===== config.mk =====
export PLATFORM = asap7
export DESIGN_NAME = mem_access_unit
export DESIGN_NICKNAME = d
export VERILOG_FILES = /design/src/rtl/mem_access_pkg.sv /design/src/rtl/mem_access_unit_load_extract.sv /design/src/rtl/mem_access_unit.sv
export SDC_FILE = /design/constraint.sdc
export NUM_CORES = 1
export LEC_CHECK = 0
export CAP_MARGIN = 20
export CORE_AREA = 1 1 10.3 19.7
export CORNER = TC
export CTS_CLUSTER_SIZE = 12
export DETAILED_ROUTE_END_ITERATION = 10
export DIE_AREA = 0 0 11.3 20.7
export DONT_BUFFER_PORTS = 1
export PLACE_DENSITY = 0.61
export SLEW_MARGIN = 10
export SYNTH_ARGS = -nofsm -noshare
export SYNTH_HDL_FRONTEND = slang
export SYNTH_SLANG_ARGS = --single-unit

===== constraint.sdc =====
# times in ps, capacitances in fF
create_clock -name clock -period 320 [get_ports clock]
set_input_delay 32 -clock clock [delete_from_list [all_inputs] [get_ports clock]]
set_output_delay 32 -clock clock [all_outputs]
set_load 2 [all_outputs]

===== src/rtl/mem_access_pkg.sv =====
// ---------------------------------------------------------------------------
// mem_access_pkg
//
// Shared definitions for the memory-stage access controller:
//   - trunk_mode codes describing access size and load extension
//   - FSM state encoding for mem_access_unit
//   - small helpers that decode the access size and build byte enables
//     and lane-replicated store data
// ---------------------------------------------------------------------------
package mem_access_pkg;

    localparam logic [2:0] TM_WORD   = 3'b000;
    localparam logic [2:0] TM_HALF_U = 3'b001;
    localparam logic [2:0] TM_HALF_S = 3'b010;
    localparam logic [2:0] TM_BYTE_U = 3'b011;
    localparam logic [2:0] TM_BYTE_S = 3'b100;

    typedef enum logic [1:0] {
        ST_IDLE   = 2'd0,
        ST_ACCESS = 2'd1,
        ST_DONE   = 2'd2
    } state_t;

    typedef enum logic [1:0] {
        SZ_BYTE = 2'd0,
        SZ_HALF = 2'd1,
        SZ_WORD = 2'd2
    } size_t;

    // Codes 101-111 are not defined as sub-word accesses, so they fall
    // through to a full word access.
    function automatic size_t decode_size(input logic [2:0] tm);
        size_t sz;
        case (tm)
            TM_HALF_U, TM_HALF_S: sz = SZ_HALF;
            TM_BYTE_U, TM_BYTE_S: sz = SZ_BYTE;
            default:              sz = SZ_WORD;
        endcase
        return sz;
    endfunction

    function automatic logic is_signed_mode(input logic [2:0] tm);
        return (tm == TM_HALF_S) || (tm == TM_BYTE_S);
    endfunction

    // Bytes can never be misaligned; halves need an even address and
    // words need both low address bits clear.
    function automatic logic is_misaligned(input size_t sz, input logic [1:0] off);
        logic mis;
        case (sz)
            SZ_HALF: mis = off[0];
            SZ_WORD: mis = |off;
            default: mis = 1'b0;
        endcase
        return mis;
    endfunction

    function automatic logic [3:0] byte_enables(input size_t sz, input logic [1:0] off);
        logic [3:0] be;
        case (sz)
            SZ_BYTE: be = 4'b0001 << off;
            SZ_HALF: be = 4'b0011 << off;
            default: be = 4'b1111;
        endcase
        return be;
    endfunction

    // The memory picks the lane from the byte enables, so the store value
    // is simply copied into every lane it could land in.
    function automatic logic [31:0] replicate_store(input size_t sz, input logic [31:0] d);
        logic [31:0] w;
        case (sz)
            SZ_BYTE: w = {4{d[7:0]}};
            SZ_HALF: w = {2{d[15:0]}};
            default: w = d;
        endcase
        return w;
    endfunction

endpackage


===== src/rtl/mem_access_unit_load_extract.sv =====
// ---------------------------------------------------------------------------
// load_extract
//
// Combinational lane select and zero/sign extension of a data-memory read
// word.
//
// Ports:
//   rdata      in  32  raw word returned by the data memory
//   addr       in   2  byte offset of the access inside the word
//   trunk_mode in   3  access size/sign code (mem_access_pkg TM_*)
//   data_out   out 32  extracted and extended load value
// ---------------------------------------------------------------------------
module load_extract
    import mem_access_pkg::*;
(
    input  logic [31:0] rdata,
    input  logic [1:0]  addr,
    input  logic [2:0]  trunk_mode,
    output logic [31:0] data_out
);

    logic [7:0]  byte_lane;
    logic [15:0] half_lane;
    logic        sign_ext;

    always_comb begin
        byte_lane = rdata[7:0];
        case (addr)
            2'd1:    byte_lane = rdata[15:8];
            2'd2:    byte_lane = rdata[23:16];
            2'd3:    byte_lane = rdata[31:24];
            default: byte_lane = rdata[7:0];
        endcase

        half_lane = addr[1] ? rdata[31:16] : rdata[15:0];
        sign_ext  = is_signed_mode(trunk_mode);

        case (decode_size(trunk_mode))
            SZ_BYTE: data_out = {{24{sign_ext & byte_lane[7]}}, byte_lane};
            SZ_HALF: data_out = {{16{sign_ext & half_lane[15]}}, half_lane};
            default: data_out = rdata;
        endcase
    end

endmodule


===== src/rtl/mem_access_unit.sv =====
// ---------------------------------------------------------------------------
// mem_access_unit
//
// Memory-stage access controller sitting after the EX/MEM register. It
// launches one request/ready transaction per memory op, aligns and extends
// load data for MEM/WB, and stalls the upstream pipeline while the access
// is in flight. A DONE bubble after every op keeps the same EX/MEM contents
// from being launched twice before the register advances.
//
// Optional feature (macro MEM_ACCESS_TIMEOUT_EN): a watchdog abandons an
// access after TIMEOUT_CYCLES ACCESS cycles without dmem_ready and pulses
// timeout_err_out. Without the macro the access waits indefinitely and
// timeout_err_out is tied to 0.
//
// Ports:
//   clock, reset          clock and async active-high reset
//   MemRead_in/MemWrite_in   memory op controls from EX/MEM
//   trunk_mode_in         access size/sign code
//   addr_in               byte address
//   store_data_in         store value
//   dmem_req/we/addr/be/wdata   registered data-memory request
//   dmem_rdata, dmem_ready      data-memory response
//   load_data_out         registered load value, held until next load
//   load_valid            one-cycle pulse on load completion
//   stall                 combinational upstream freeze
//   misalign_out          one-cycle pulse for a misaligned op
//   timeout_err_out       one-cycle pulse on watchdog expiry
// ---------------------------------------------------------------------------
module mem_access_unit
    import mem_access_pkg::*;
#(
    parameter int ADDR_W         = 11,
    parameter int TIMEOUT_CYCLES = 255
) (
    input  logic              clock,
    input  logic              reset,
    input  logic              MemRead_in,
    input  logic              MemWrite_in,
    input  logic [2:0]        trunk_mode_in,
    input  logic [31:0]       addr_in,
    input  logic [31:0]       store_data_in,
    output logic              dmem_req,
    output logic              dmem_we,
    output logic [ADDR_W-1:0] dmem_addr,
    output logic [3:0]        dmem_be,
    output logic [31:0]       dmem_wdata,
    input  logic [31:0]       dmem_rdata,
    input  logic              dmem_ready,
    output logic [31:0]       load_data_out,
    output logic              load_valid,
    output logic              stall,
    output logic              misalign_out,
    output logic              timeout_err_out
);

    state_t            state_q,      state_d;
    logic              req_q,        req_d;
    logic              we_q,         we_d;
    logic [ADDR_W-1:0] addr_q,       addr_d;
    logic [3:0]        be_q,         be_d;
    logic [31:0]       wdata_q,      wdata_d;
    logic              rd_q,         rd_d;
    logic [2:0]        mode_q,       mode_d;
    logic [1:0]        lane_q,       lane_d;
    logic [31:0]       load_data_q,  load_data_d;
    logic              load_valid_q, load_valid_d;
    logic              misalign_q,   misalign_d;

    logic              op;
    size_t             size_in;
    logic [31:0]       extracted;

`ifdef MEM_ACCESS_TIMEOUT_EN
    localparam int CNT_W = ($clog2(TIMEOUT_CYCLES + 1) > 8) ? $clog2(TIMEOUT_CYCLES + 1) : 8;

    logic [CNT_W-1:0]  cnt_q,        cnt_d;
    logic              timeout_q,    timeout_d;
`else
    logic [31:0]       unused_timeout_cfg;
    assign unused_timeout_cfg = 32'(TIMEOUT_CYCLES);
`endif

    // Word-address bits above the memory's range are intentionally dropped.
    generate
        if (ADDR_W < 30) begin : g_unused_addr
            logic unused_addr_bits;
            assign unused_addr_bits = ^addr_in[31:ADDR_W+2];
        end
    endgenerate

    assign op      = MemRead_in | MemWrite_in;
    assign size_in = decode_size(trunk_mode_in);

    // Lane and mode are captured at launch so extraction does not depend on
    // the EX/MEM register still holding the op when ready arrives.
    load_extract u_load_extract (
        .rdata      (dmem_rdata),
        .addr       (lane_q),
        .trunk_mode (mode_q),
        .data_out   (extracted)
    );

    // Next-state and registered-output logic. Pulse outputs default low;
    // everything else holds unless the current state updates it.
    always_comb begin
        state_d      = state_q;
        req_d        = req_q;
        we_d         = we_q;
        addr_d       = addr_q;
        be_d         = be_q;
        wdata_d      = wdata_q;
        rd_d         = rd_q;
        mode_d       = mode_q;
        lane_d       = lane_q;
        load_data_d  = load_data_q;
        load_valid_d = 1'b0;
        misalign_d   = 1'b0;
`ifdef MEM_ACCESS_TIMEOUT_EN
        cnt_d        = cnt_q;
        timeout_d    = 1'b0;
`endif

        case (state_q)
            ST_IDLE: begin
                if (op) begin
                    if (is_misaligned(size_in, addr_in[1:0])) begin
                        misalign_d = 1'b1;
                        state_d    = ST_DONE;
                    end else begin
                        state_d = ST_ACCESS;
                        req_d   = 1'b1;
                        we_d    = MemWrite_in;
                        addr_d  = addr_in[ADDR_W+1:2];
                        be_d    = byte_enables(size_in, addr_in[1:0]);
                        wdata_d = replicate_store(size_in, store_data_in);
                        // A write wins when both controls are set.
                        rd_d    = MemRead_in & ~MemWrite_in;
                        mode_d  = trunk_mode_in;
                        lane_d  = addr_in[1:0];
`ifdef MEM_ACCESS_TIMEOUT_EN
                        cnt_d   = '0;
`endif
                    end
                end
            end

            ST_ACCESS: begin
                if (dmem_ready) begin
                    req_d   = 1'b0;
                    state_d = ST_DONE;
                    if (rd_q) begin
                        load_data_d  = extracted;
                        load_valid_d = 1'b1;
                    end
                end
`ifdef MEM_ACCESS_TIMEOUT_EN
                else if (int'(cnt_q) + 1 >= TIMEOUT_CYCLES) begin
                    req_d     = 1'b0;
                    timeout_d = 1'b1;
                    state_d   = ST_DONE;
                    if (rd_q) begin
                        load_data_d = '0;
                    end
                end else begin
                    cnt_d = cnt_q + CNT_W'(1);
                end
`endif
            end

            ST_DONE: begin
                state_d = ST_IDLE;
            end

            default: begin
                state_d = ST_IDLE;
            end
        endcase
    end

    // State and output registers; reset abandons any access in flight.
    always_ff @(posedge clock or posedge reset) begin
        if (reset) begin
            state_q      <= ST_IDLE;
            req_q        <= 1'b0;
            we_q         <= 1'b0;
            addr_q       <= '0;
            be_q         <= '0;
            wdata_q      <= '0;
            rd_q         <= 1'b0;
            mode_q       <= '0;
            lane_q       <= '0;
            load_data_q  <= '0;
            load_valid_q <= 1'b0;
            misalign_q   <= 1'b0;
        end else begin
            state_q      <= state_d;
            req_q        <= req_d;
            we_q         <= we_d;
            addr_q       <= addr_d;
            be_q         <= be_d;
            wdata_q      <= wdata_d;
            rd_q         <= rd_d;
            mode_q       <= mode_d;
            lane_q       <= lane_d;
            load_data_q  <= load_data_d;
            load_valid_q <= load_valid_d;
            misalign_q   <= misalign_d;
        end
    end

`ifdef MEM_ACCESS_TIMEOUT_EN
    // Watchdog counter and its error pulse.
    always_ff @(posedge clock or posedge reset) begin
        if (reset) begin
            cnt_q     <= '0;
            timeout_q <= 1'b0;
        end else begin
            cnt_q     <= cnt_d;
            timeout_q <= timeout_d;
        end
    end

    assign timeout_err_out = timeout_q;
`else
    assign timeout_err_out = 1'b0;
`endif

    assign dmem_req      = req_q;
    assign dmem_we       = we_q;
    assign dmem_addr     = addr_q;
    assign dmem_be       = be_q;
    assign dmem_wdata    = wdata_q;
    assign load_data_out = load_data_q;
    assign load_valid    = load_valid_q;
    assign misalign_out  = misalign_q;

    // Stall covers the launch cycle and the whole access, but not DONE.
    assign stall = ((state_q == ST_IDLE) & op) | (state_q == ST_ACCESS);

endmodule


# Word level (Yosys, flattened, before mapping)
# Index checks and enable logic that the tools add are counted.
[totals]
regBits = 91
inputBits = 104
out_inout_bits = 85
elab_cells = 78
[classes]
eq_ne = 18
n_shift = 2
mux = 24
n_bitwise = 8
n_reduce_logical = 14
[op_table]
columns = ["cell", "count"]
rows = [
  ["$pmux 32 s2", 2],
  ["$pmux 8 s3", 1],
  ["$mux 16", 1],
  ["$eq 3x2->1 const B", 4],
  ["$pmux 2 s2", 3],
  ["$mux 1", 11],
  ["$reduce_or 2->1", 5],
  ["$eq 2x1->1 const B", 4],
  ["$pmux 4 s2", 1],
  ["$eq 2x2->1 const B", 3],
  ["$eq 3x1->1 const B", 2],
  ["$eq 3x3->1 const B", 2],
  ["$logic_not 2->1", 3],
  ["$mux 2", 3],
  ["$ne 2x2->1 const B", 3],
  ["$reduce_and 3->1", 2],
  ["$and 1x1->1", 4],
  ["$pmux 1 s2", 2],
  ["$reduce_and 4->1", 1],
  ["$shl 1x2->4 const A", 1],
  ["$shl 2x2->4 const A", 1],
  ["$not 1->1", 2],
  ["$or 1x1->1", 2],
  ["$reduce_and 2->1", 1],
  ["2 further kinds", 2],
]

# Longest topological paths before layout
# Gate-level depths: netlist of run 1.
[logic_depth]
depth_word = 10
depth_mapped = 9
ltp_nobuf = 6

# Modules after synthesis
# Synthesis of run 1 repeated with hierarchy kept, for this count alone.
[unflattened]
hier_cells = 573
hier_area_um2 = 76.516
[modules_own_cells]
columns = ["mod", "instances", "cells_each", "area_each_um2", "seq_area_each_um2"]
rows = [
  ["mem_access_unit", 1, 470, 65.843, 34.496],
  ["load_extract", 1, 103, 10.673, 0.000],
]

# Least setup slack after synthesis of run 1
# OpenSTA, ideal clock, no wires.
[synth_timing]
path_kind = "reg2reg"
startpoint = "register lane_q[1]"
endpoint = "register load_data_q[22] (netlist: load_data_out[22])"
setup_ps = 27.7
arrival_ps = 244.5
setup_slack_ps = 47.8
stages_incl_launch_ff = 9
synth_period_minus_slack_ps = 272.2
path_cell_list = "DFFASRHQNx1 -> BUFx6f -> INVx4 -> AOI21x1 -> OR4x1 -> OA211x2 -> BUFx6f -> BUFx12f -> AOI22x1"
[synth_via]
elab_chain_len = 4
elab_cells_between_ends = 8
[synth_rtl]
columns = ["element", "line", "text"]
rows = [
  ["start: declaration", "mem_access_unit.sv:64", "logic [1:0] lane_q, lane_d;"],
  ["start signal: assignment", "mem_access_unit.sv:204", "lane_q <= lane_d;"],
  ["$eq 2x2->1 or $eq 2x1->1 (tied branches)", "mem_access_unit_load_extract.sv:28", "case (addr)"],
  ["$pmux 8 s3", "mem_access_unit_load_extract.sv:28", ""],
  ["$and 1x1->1", "mem_access_unit_load_extract.sv:39", "SZ_BYTE: data_out = {{24{sign_ext & byte_lane[7]}}, byte_lane};"],
  ["$pmux 32 s2 *", "mem_access_unit_load_extract.sv:38", "case (decode_size(trunk_mode))"],
  ["end signal: assignment", "mem_access_unit.sv:205", "load_data_q <= load_data_d;"],
  ["end: declaration", "mem_access_unit.sv:65", "logic [31:0] load_data_q, load_data_d;"],
]
# Every way passes the cells marked *; elsewhere a longest branch is shown, timed or not.
# A chain may end at the register's enable or synchronous reset.

# Worst setup path after layout of run 1
[layout_timing]
startpoint = "register mode_q[1]"
endpoint = "register load_data_q[25] (netlist: load_data_out[25])"
[layout_via]
elab_chain_len = 5
elab_cells_between_ends = 13
[layout_rtl]
columns = ["element", "line", "text"]
rows = [
  ["start: declaration", "mem_access_unit.sv:63", "logic [2:0] mode_q, mode_d;"],
  ["start signal: assignment", "mem_access_unit.sv:203", "mode_q <= mode_d;"],
  ["$eq 3x2->1 (tied with other cells)", "mem_access_pkg.sv:34", "case (tm)"],
  ["$reduce_or 2->1", "mem_access_pkg.sv:34", ""],
  ["$pmux 2 s2", "mem_access_pkg.sv:34", ""],
  ["$eq 2x1->1 or $logic_not 2->1 (tied branches)", "mem_access_unit_load_extract.sv:38", ""],
  ["$pmux 32 s2 *", "mem_access_unit_load_extract.sv:38", ""],
]
# Marked as above.

==> qor.txt, run 1 <==
outcome -> finished clean
Rel. slew slack -> 0.512
Starting Density -> 0.446
die width -> 11.3 um
Die ar. -> 234 sq um
largest net degree at the start of global routing -> 53
Iter 0 DRT Violations -> 149
yosys warns -> 1
Clk Latency, worst-skew pair -> 65 ps
Setup CP Type -> reg2reg
drt wl/cell -> 2.30 um
Pre-Repair DR Iteration Count -> 4
final setup vio count -> 0
CTS Buffer Depth -> 2
Worst Hold Class -> in2reg
clock slew at reported path FFs -> 26 ps
slowest stage delay, CP -> 81 ps
most common cell in the synthesized netlist -> INVx1
IO Port Bufs -> 0
Final min period -> 305 ps
largest area contributor in the netlist -> DFFASRHQNx1
top cells by count, synth -> INVx1, DFFASRHQNx1, NAND2x1
critical path, cell by cell -> NAND2x1, XNOR2x2, BUFx3, NAND2x1, BUFx2, AOI22x1
top cell type's share of synthesized area -> 0.457
synthesized flop and latch total -> 91
WL M4 -> 197 um
routed length on M3 -> 1.17 mm
Netlist cell types -> 36
Max Cap Viol -> 0
register area share after synthesis -> 0.457
vias post-DR -> 5967
Final Util -> 0.551
r2r startpoint -> mode_q[1]$_DFFE_PP0P_
worst endpoint required time -> 365 ps
DRC violations left -> 0
last element of the critical path -> load_data_out[25]$_DFFE_PP0P_
row count -> 68
final net count -> 859
Die H -> 20.7 um
RSZ-0062 raised after global routing -> false
post-CTS setup buffers -> 0
CTS tree -> done
Max H-tree Level -> 3
Crit-path slowest cell -> DFFASRHQNx1
CP Max Fanout -> 24
Leakage -> 59.5 nW
io pins -> 189
Worst setup startpoint -> mode_q[1]$_DFFE_PP0P_
worst slew pin tran -> 156 ps
Cells after Synth -> 542
ANT cells -> 0
Congestion Overflow GR -> 0
Max Slew Vio Count -> 0
pwr dens -> 20300 nW/um^2
routability cong. -> 0.570
most frequent CP cell -> NAND2x1
top cells by area, synth -> DFFASRHQNx1, NAND2x1, OA21x2, AOI22x1, AO21x1
CORE AREA -> 170 sq um
remaining antenna violation count after routing -> 0
R2R cell count -> 6
Worst R2R Setup Slack -> 15 ps
Avg Synthesized Cell Area -> 0.139 sq um
number of global-route vias before repair -> 5794
Tot GR Track Use -> 0.107
r2r endpoint -> load_data_out[25]$_DFFE_PP0P_
Hold Path Depth -> 3
crit path launch type -> register
Sum Neg Setup Slack -> 0 ps
global-route wire length before repair -> 3.06 mm
root buffer cell -> BUFx4
post-synthesis async set-or-reset flop share -> 1.00
DRT Wirelength -> 2.06 mm
post-CTS sizing -> 0
final setup skew -> 4.48 ps
Main synth FF type -> DFFASRHQNx1
DR vias/cell -> 6.67
Setup crit end kind -> register
WL M2 -> 558 um
Num CTS Buffers -> 9
area of the mapped netlist -> 75.5 sq um
Fin Hold WS -> 3.32 ps
endpoints failing hold -> 0
Peak Freq -> 3.28 GHz
fin crit share -> 0.953
arrival time at the worst endpoint -> 349 ps
clk sinks -> 91
Detail Placement HPWL -> 1.49 mm
share of cells above drive strength 1 -> 0.341
area delta synth->final -> 23.6%
Max VDD drop -> 5.56 mV
power by group:
| group | switching, W | internal (W) |
|---|---|---|
| combinational | 0.000564 | 0.000435 |
| clock | 0.000106 | 0.000106 |
| sequential | 0.0000995 | 0.000588 |
| total | 0.000770 | 0.00113 |
worst max-delay path: cells and delay by family (launching register included):
kind	cells	cell delay, ps
AND/OR/NAND/NOR	2	36
AO/OA/AOI/OAI	1	13
flip-flops	1	81
XOR/XNOR	1	79
buffers and inverters	2	66
routing by layer:
layer / part of all wire / global-route usage / vias to the layer above
M5: 0.057 / 0.0419 / 6
M1: - / - / 2144
M2: 0.27 / 0.177 / 3218
M3: 0.57 / 0.256 / 463
M7: 0.0053 / 0.00405 / -
M4: 0.096 / 0.0320 / 130
M6: 0.00049 / 0.000284 / 6
area by class of cell:
type | instances | area (sq um)
inverters | 100 | 4.46
clock buffers | 15 | 1.85
tie cells | 92 | 4.02
multi-input cells | 308 | 32.9
fillers | 939 | 76.2
repair buffers | 153 | 11.7
flip-flops and latches | 91 | 34.5
well taps | 136 | 3.97
cell families (layout without fill, tap and decap cells):
logic type / after synthesis / in the layout / synth area share
adder cells (fa/ha/maj): 1 / 1 / 0.00174
XOR/XNOR: 4 / 4 / 0.00849
AND/OR/NAND/NOR: 110 / 110 / 0.134
AO/OA/AOI/OAI: 193 / 193 / 0.291
other: 2 / 92 / 0.00116
flip-flops: 91 / 91 / 0.457
buffers and inverters: 141 / 268 / 0.107
flip-flops by register name, indices dropped and copies added (netlist names), 2 cells and up:
name and cells:
dmem_addr 11, mode_q 3, dmem_wdata 32, load_data_out 32, state_q 2, dmem_be 4, lane_q 2
cell usage in the layout (no fill, tap or decap):
cell and count:
AND4x1 8, AO222x2 2, AND2x2 12, BUFx10 3
OAI21x1 2, OA21x2 50, BUFx6f 5, AO22x1 7
INVx3 1, AO32x1 4, TIELOx1 1, MAJx2 1
AOI21x1 17, OA211x2 10, INVx1 97, INVx4 1
OA22x2 1, OR3x1 3, NAND2x1 67, DFFASRHQNx1 91
AO221x1 16, XOR2x2 2, AOI22x1 31, AND3x1 11
BUFx4 9, NAND2x2 2, NOR3x1 1, OAI22x1 1
AO221x2 1, NOR2x2 1, AND2x4 2, BUFx3 11
XNOR2x2 2, INVx2 1, TIEHIx1 91, OR2x2 2
BUFx8 1, OR4x1 1, AO21x1 51, BUFx2 139
worst min-delay path by stage:
stage	from	end
2_1_floorplan	dmem_rdata[21]	load_data_out[21]$_DFFE_PP0P_
3_3_place_gp	reset	dmem_req$_DFFE_PP0P_
3_5_place_dp	reset	dmem_wdata[0]$_DFFE_PP0P_
4_1_cts	store_data_in[19]	dmem_wdata[19]$_DFFE_PP0P_
5_1_grt	dmem_ready	dmem_req$_DFFE_PP0P_
6_report	store_data_in[1]	dmem_wdata[17]$_DFFE_PP0P_
timing repair:
item / CTS / global route
hold buffers: 127 / 10
hold endpoints to repair: 123 / 10
endpoints found under the setup margin: 0 / 0
stage by stage:
stage,power (W),instance area (sq um),setup WS (ps),std cells
6_report,0.00190,93.4,15.1,895
5_1_grt,0.00197,93.4,5.17,895
4_1_cts,0.00190,92.6,16.2,885
3_5_place_dp,0.00159,81.5,24.0,743
3_3_place_gp,0.00158,81.5,26.9,743
2_1_floorplan,0.00150,79.5,47.8,632
Power figures use the tool's default switching activity.
==> inputs of run 2 (changes only) <==
--- a/config.mk
+++ b/config.mk
@@ -6,11 +6,11 @@
 export NUM_CORES = 1
 export LEC_CHECK = 0
 export CAP_MARGIN = 20
-export CORE_AREA = 1 1 10.3 19.7
+export CORE_AREA = 1 1 14.1 14.3
 export CORNER = TC
 export CTS_CLUSTER_SIZE = 12
 export DETAILED_ROUTE_END_ITERATION = 10
-export DIE_AREA = 0 0 11.3 20.7
+export DIE_AREA = 0 0 15.1 15.3
 export DONT_BUFFER_PORTS = 1
 export PLACE_DENSITY = 0.61
 export SLEW_MARGIN = 10
==> qor.txt, run 2 (same netlist as run 1, synthesis figures left out) <==
DR vias/cell -> 6.86 (was 6.67)
Max Cap Viol -> 0 (unchanged)
global-route wire length before repair -> 2.90 mm (was 3.06 mm)
pwr dens -> 20400 nW/um^2 (was 20300 nW/um^2)
Setup CP Type -> reg2out (was reg2reg)
fill cell count -> 913 (was 939)
Clk Latency, worst-skew pair -> 64 ps (was 65 ps)
RSZ-0062 raised after global routing -> false (unchanged)
CP top delay family -> compound AO/OA/AOI/OAI gates (was flip-flops)
Worst setup startpoint -> state_q[1]$_DFFE_PP0P_ (was mode_q[1]$_DFFE_PP0P_)
Setup crit end kind -> primary output (was register)
final setup vio count -> 0 (unchanged)
slowest stage delay, CP -> 75 ps (was 81 ps)
hold_sp -> dmem_rdata[8] (was store_data_in[1])
Pre-Repair DR Iteration Count -> 4 (unchanged)
CTS Buffer Depth -> 2 (unchanged)
share of cells above drive strength 1 -> 0.343 (was 0.341)
Sum Neg Setup Slack -> 0 ps (unchanged)
clock slew at reported path FFs -> 27 ps (was 26 ps)
remaining antenna violation count after routing -> 0 (unchanged)
Detail Placement HPWL -> 1.28 mm (was 1.49 mm)
CORE AREA -> 169 sq um (was 170 sq um)
Congestion Overflow GR -> 0 (unchanged)
largest net degree at the start of global routing -> 61 (was 53)
Die H -> 15.3 um (was 20.7 um)
CTS tree -> done (unchanged)
IO Port Bufs -> 0 (unchanged)
io pins -> 189 (unchanged)
Cells after DPL -> 700 (was 743)
worst endpoint required time -> 288 ps (was 365 ps)
drt wl/cell -> 2.24 um (was 2.30 um)
critical path, cell by cell -> OA211x2, BUFx6f, AO21x1 (was NAND2x1, XNOR2x2, BUFx3, NAND2x1, BUFx2, AOI22x1)
Max H-tree Level -> 3 (unchanged)
Setup WS post-layout -> 18.8 ps (was 15.1 ps)
row count -> 48 (was 68)
endpoints failing hold -> 0 (unchanged)
ANT cells -> 0 (unchanged)
routability cong. -> 0.604 (was 0.570)
Worst Hold Class -> in2reg (unchanged)
Max Slew Vio Count -> 0 (unchanged)
vias post-DR -> 5879 (was 5967)
commonest non-fill, non-tap cells in the layout -> BUFx2, INVx1, DFFASRHQNx1, TIEHIx1, NAND2x1 (unchanged)
Peak Freq -> 3.32 GHz (was 3.28 GHz)
root buffer cell -> BUFx4 (unchanged)
CP Max Fanout -> 60 (was 24)
Starting Density -> 0.446 (about the same)
fin crit share -> 0.941 (was 0.953)
worst path buffer plus inverter count -> 1 (was 2)
final setup skew -> 4.45 ps (was 4.48 ps)
r2r startpoint -> lane_q[1]$_DFFE_PP0P_ (was mode_q[1]$_DFFE_PP0P_)
outcome -> finished clean (unchanged)
Num CTS Buffers -> 9 (unchanged)
Crit-path slowest cell -> DFFASRHQNx1 (unchanged)
die width -> 15.1 um (was 11.3 um)
Iter 0 DRT Violations -> 137 (was 149)
post-CTS sizing -> 0 (unchanged)
area delta synth->final -> 21.9% (was 23.6%)
worst slew pin tran -> 200 ps (was 156 ps)
crit path launch type -> register (unchanged)
final cell count without fillers -> 857 (was 895)
Final min period -> 301 ps (was 305 ps)
Die ar. -> 231 sq um (was 234 sq um)
clk sinks -> 91 (unchanged)
DRT Wirelength -> 1.92 mm (was 2.06 mm)
final net count -> 860 (was 859)
commonest non-fill, non-tap cell in the layout -> BUFx2 (unchanged)
DRC violations left -> 0 (unchanged)
DP Worst Slack -> 32.6 ps (was 24.0 ps)
Total Power -> 0.00188 W (was 0.00190 W)
arrival time at the worst endpoint -> 269 ps (was 349 ps)
Rel. slew slack -> 0.377 (was 0.512)
Tot GR Track Use -> 0.100 (was 0.107)
Max VDD drop -> 4.82 mV (was 5.56 mV)
number of global-route vias before repair -> 5628 (was 5794)
Leakage -> 59.0 nW (was 59.5 nW)
[run 2: cell types whose count changed in the layout (fill, tap and decap cells not counted)]
| cell | before | now |
|---|---|---|
| INVx3 | 1 | 2 |
| BUFx8 | 1 | 3 |
| BUFx10 | 3 | 0 |
| BUFx3 | 11 | 8 |
| BUFx2 | 139 | 144 |
[run 2: cell type report]
| cell class | instances | area [sq um] | share of cell area |
|---|---|---|---|
| clock buffer | 15 | 1.66 | 0.0180 |
| inverter | 100 | 4.46 | 0.0484 |
| tap | 96 | 2.80 | 0.0304 |
| clock inverter | 1 | 0.0729 | 0.000792 |
| tie | 92 | 4.02 | 0.0437 |
| timing repair buffer | 154 | 11.7 | 0.127 |
| sequential | 91 | 34.5 | 0.375 |
| multi-input combinational | 308 | 32.9 | 0.357 |
[run 2: report_power, final]
part	total, W	internal, W	switching [W]
Sequential	0.000687	0.000588	0.0000988
Clock	0.000201	0.0000923	0.000109
Combinational	0.000993	0.000436	0.000557
Total	0.00188	0.00112	0.000765
[run 2: tightest hold or removal path: cells and delay by family]
family	cells	cell delay [ps]
buf+inv	1	16
simple gates	1	11
compound gates	2	28
[run 2: per-stage QoR]
step / hold slack, ps / utilization / cell area [sq um]
finish: 4.19 / 0.544 / 92.1
global route: 0.0333 / 0.544 / 92.1
detailed placement: 42.9 / 0.473 / 80.1
floorplan: 42.1 / - / 79.5
CTS: 0.111 / 0.539 / 91.3
global placement: 42.8 / 0.473 / 80.1
[run 2: repair_timing]
| item | CTS | global route |
|---|---|---|
| setup buffers | 0 | 0 |
| hold buffers | 130 | 11 |
| endpoints found under the setup margin | 0 | 0 |
| hold endpoints to repair | 132 | 11 |
[run 2: routing by layer]
layer  share of wire  GRT usage  routed length (um)  vias up
M1                 -          -                   -     2147
M2              0.35      0.217                 665     3169
M3              0.46      0.195                 879      454
M4              0.13     0.0426                 255      109
M5             0.061     0.0395                 118        0
M6                 0          0                   0        0
M7                 0          0                   0        -
[run 2: worst paths after layout]
kind / endpoint / slack (ps) / cells past startpoint
min in group asynchronous: dmem_be[3]$_DFFE_PP0P_ / 6 / 4
max in group asynchronous: dmem_wdata[18]$_DFFE_PP0P_ / 227 / 4
min: load_data_out[8]$_DFFE_PP0P_ / 4 / 4
max: stall / 19 / 3
max reg2reg: load_data_out[29]$_DFFE_PP0P_ / 25 / 5
min reg2reg: load_data_out[5]$_DFFE_PP0P_ / 57 / 1
==> inputs of run 3 (changes only) <==
--- a/config.mk
+++ b/config.mk
@@ -6,13 +6,15 @@
 export NUM_CORES = 1
 export LEC_CHECK = 0
 export CAP_MARGIN = 20
-export CORE_AREA = 1 1 14.1 14.3
+export CELL_PAD_IN_SITES_DETAIL_PLACEMENT = 1
+export CELL_PAD_IN_SITES_GLOBAL_PLACEMENT = 1
+export CORE_AREA = 1 1 17 17.2
 export CORNER = TC
 export CTS_CLUSTER_SIZE = 12
 export DETAILED_ROUTE_END_ITERATION = 10
-export DIE_AREA = 0 0 15.1 15.3
+export DIE_AREA = 0 0 18 18.2
 export DONT_BUFFER_PORTS = 1
-export PLACE_DENSITY = 0.61
+export PLACE_DENSITY = 0.55
 export SLEW_MARGIN = 10
 export SYNTH_ARGS = -nofsm -noshare
 export SYNTH_HDL_FRONTEND = slang
==> qor.txt, run 3 (same netlist as run 1, synthesis figures left out) <==
Final min period -> 304 ps (was 301 ps)
area delta synth->final -> 24.9% (was 21.9%)
worst endpoint required time -> 288 ps (about the same)
final cell count without fillers -> 901 (was 857)
Max H-tree Level -> 3 (unchanged)
Tot GR Track Use -> 0.0799 (was 0.100)
Die H -> 18.2 um (was 15.3 um)
Crit-path slowest cell -> DFFASRHQNx1 (unchanged)
remaining antenna violation count after routing -> 0 (unchanged)
CTS Buffer Depth -> 2 (unchanged)
Setup crit end kind -> primary output (unchanged)
vias post-DR -> 6024 (was 5879)
io pins -> 189 (unchanged)
IO Port Bufs -> 0 (unchanged)
slowest stage delay, CP -> 72 ps (was 75 ps)
final setup vio count -> 0 (unchanged)
final net count -> 883 (was 860)
critical path, cell by cell -> OA211x2, BUFx6f, AO21x1 (unchanged)
drt wl/cell -> 2.43 um (was 2.24 um)
ANT cells -> 0 (unchanged)
fill cell count -> 1582 (was 913)
root buffer cell -> BUFx4 (unchanged)
DRT Wirelength -> 2.19 mm (was 1.92 mm)
Pre-Repair DR Iteration Count -> 4 (unchanged)
Max VDD drop -> 5.72 mV (was 4.82 mV)
clock slew at reported path FFs -> 33 ps (was 27 ps)
Setup WS post-layout -> 16.1 ps (was 18.8 ps)
worst slew pin tran -> 215 ps (was 200 ps)
RSZ-0062 raised after global routing -> false (unchanged)
crit path launch type -> register (unchanged)
DR vias/cell -> 6.69 (was 6.86)
DP Worst Slack -> 25.6 ps (was 32.6 ps)
DRC violations left -> 0 (unchanged)
Die ar. -> 328 sq um (was 231 sq um)
Clk Latency, worst-skew pair -> 66 ps (was 64 ps)
Leakage -> 60.7 nW (was 59.0 nW)
post-CTS sizing -> 0 (unchanged)
Most Crowded Layer GR -> M2 (unchanged)
M4 Track Usage GR -> 0.0338 (was 0.0426)
Total Power -> 0.00190 W (was 0.00188 W)
CP top delay family -> compound AO/OA/AOI/OAI gates (unchanged)
Rel. slew slack -> 0.327 (was 0.377)
Cells after DPL -> 722 (was 700)
Sum Neg Setup Slack -> 0 ps (unchanged)
Worst Hold Class -> in2async (was in2reg)
GR Util M3 -> 0.159 (was 0.195)
largest net degree at the start of global routing -> 61 (unchanged)
final setup skew -> 4.52 ps (was 4.45 ps)
Starting Density -> 0.298 (was 0.446)
number of global-route vias before repair -> 5867 (was 5628)
Detail Placement HPWL -> 1.47 mm (was 1.28 mm)
Max Cap Viol -> 0 (unchanged)
clk sinks -> 91 (unchanged)
routability cong. -> 0.538 (was 0.604)
pwr dens -> 20200 nW/um^2 (was 20400 nW/um^2)
Setup CP Type -> reg2out (unchanged)
M2 GRT Util -> 0.172 (was 0.217)
outcome -> finished clean (unchanged)
CORE AREA -> 254 sq um (was 169 sq um)
fin crit share -> 0.950 (was 0.941)
row count -> 59 (was 48)
Fin Hold WS -> 2.46 ps (was 4.19 ps)
arrival time at the worst endpoint -> 272 ps (was 269 ps)
commonest non-fill, non-tap cells in the layout -> BUFx2, INVx1, DFFASRHQNx1, TIEHIx1, NAND2x1 (unchanged)
endpoints failing hold -> 0 (unchanged)
Iter 0 DRT Violations -> 133 (was 137)
Congestion Overflow GR -> 0 (unchanged)
die width -> 18 um (was 15.1 um)
share of cells above drive strength 1 -> 0.361 (was 0.343)
CTS tree -> done (unchanged)
Num CTS Buffers -> 9 (unchanged)
Max Slew Vio Count -> 0 (unchanged)
global-route wire length before repair -> 3.27 mm (was 2.90 mm)
worst path buffer plus inverter count -> 1 (unchanged)
CP Max Fanout -> 60 (unchanged)
commonest non-fill, non-tap cell in the layout -> BUFx2 (unchanged)
Peak Freq -> 3.29 GHz (was 3.32 GHz)
==> run 3: power by group <==
part	internal, W	switching, W
combinational	0.000448	0.000575
sequential	0.000588	0.0000955
clock	0.0000724	0.000125
total	0.00111	0.000795
==> run 3: worst register-to-register path: stages, from the launching register on <==
cell and delay (ps):
DFFASRHQNx1 66, BUFx6f 25, AND2x4 21, AOI21x1 12, OR4x1 40, OA211x2 72
AOI22x1 30, BUFx2 23
==> run 3: area by class of cell <==
| class | instances | area, sq um | share of cell area |
|---|---|---|---|
| flip-flops and latches | 91 | 34.5 | 0.366 |
| inverters | 100 | 4.46 | 0.0473 |
| clock inverters | 5 | 0.452 | 0.00479 |
| multi-input cells | 308 | 32.9 | 0.348 |
| clock buffers | 10 | 1.12 | 0.0119 |
| well taps | 118 | 3.44 | 0.0365 |
| repair buffers | 177 | 13.5 | 0.143 |
| tie cells | 92 | 4.02 | 0.0427 |
==> run 3: what timing repair did <==
action                                  CTS  global route
hold buffers                            147            15
endpoints found under the setup margin    0             5
hold endpoints to repair                132            16
setup buffers                             0             2
==> run 3: path summary, 6_finish.rpt <==
path,startpoint,to,slack (ps),cells after the start
max,state_q[1]$_DFFE_PP0P_,stall,16,3
min,reset,load_data_out[3]$_DFFE_PP0P_,2,4
max reg2reg,lane_q[1]$_DFFE_PP0P_,load_data_out[19]$_DFFE_PP0P_,17,7
min reg2reg,load_data_out[9]$_DFFE_PP0P_,load_data_out[9]$_DFFE_PP0P_,56,1
max in group asynchronous,reset,dmem_wdata[7]$_DFFE_PP0P_,219,4
min in group clock,store_data_in[8],dmem_wdata[8]$_DFFE_PP0P_,3,3
==> run 3: through the flow <==
step,area [sq um],util
2_1_floorplan,79.5,-
3_3_place_gp,80.7,0.318
3_5_place_dp,80.7,0.318
4_1_cts,93.0,0.367
5_1_grt,94.3,0.372
6_report,94.3,0.372
==> run 3: layer usage <==
layer | share of wire | vias to the layer above | wire length [um]
M7 | 0 | - | 0
M6 | 0 | 0 | 0
M5 | 0.048 | 0 | 104
M4 | 0.099 | 105 | 216
M3 | 0.47 | 352 | 1030
M2 | 0.38 | 3375 | 836
M1 | - | 2192 | -
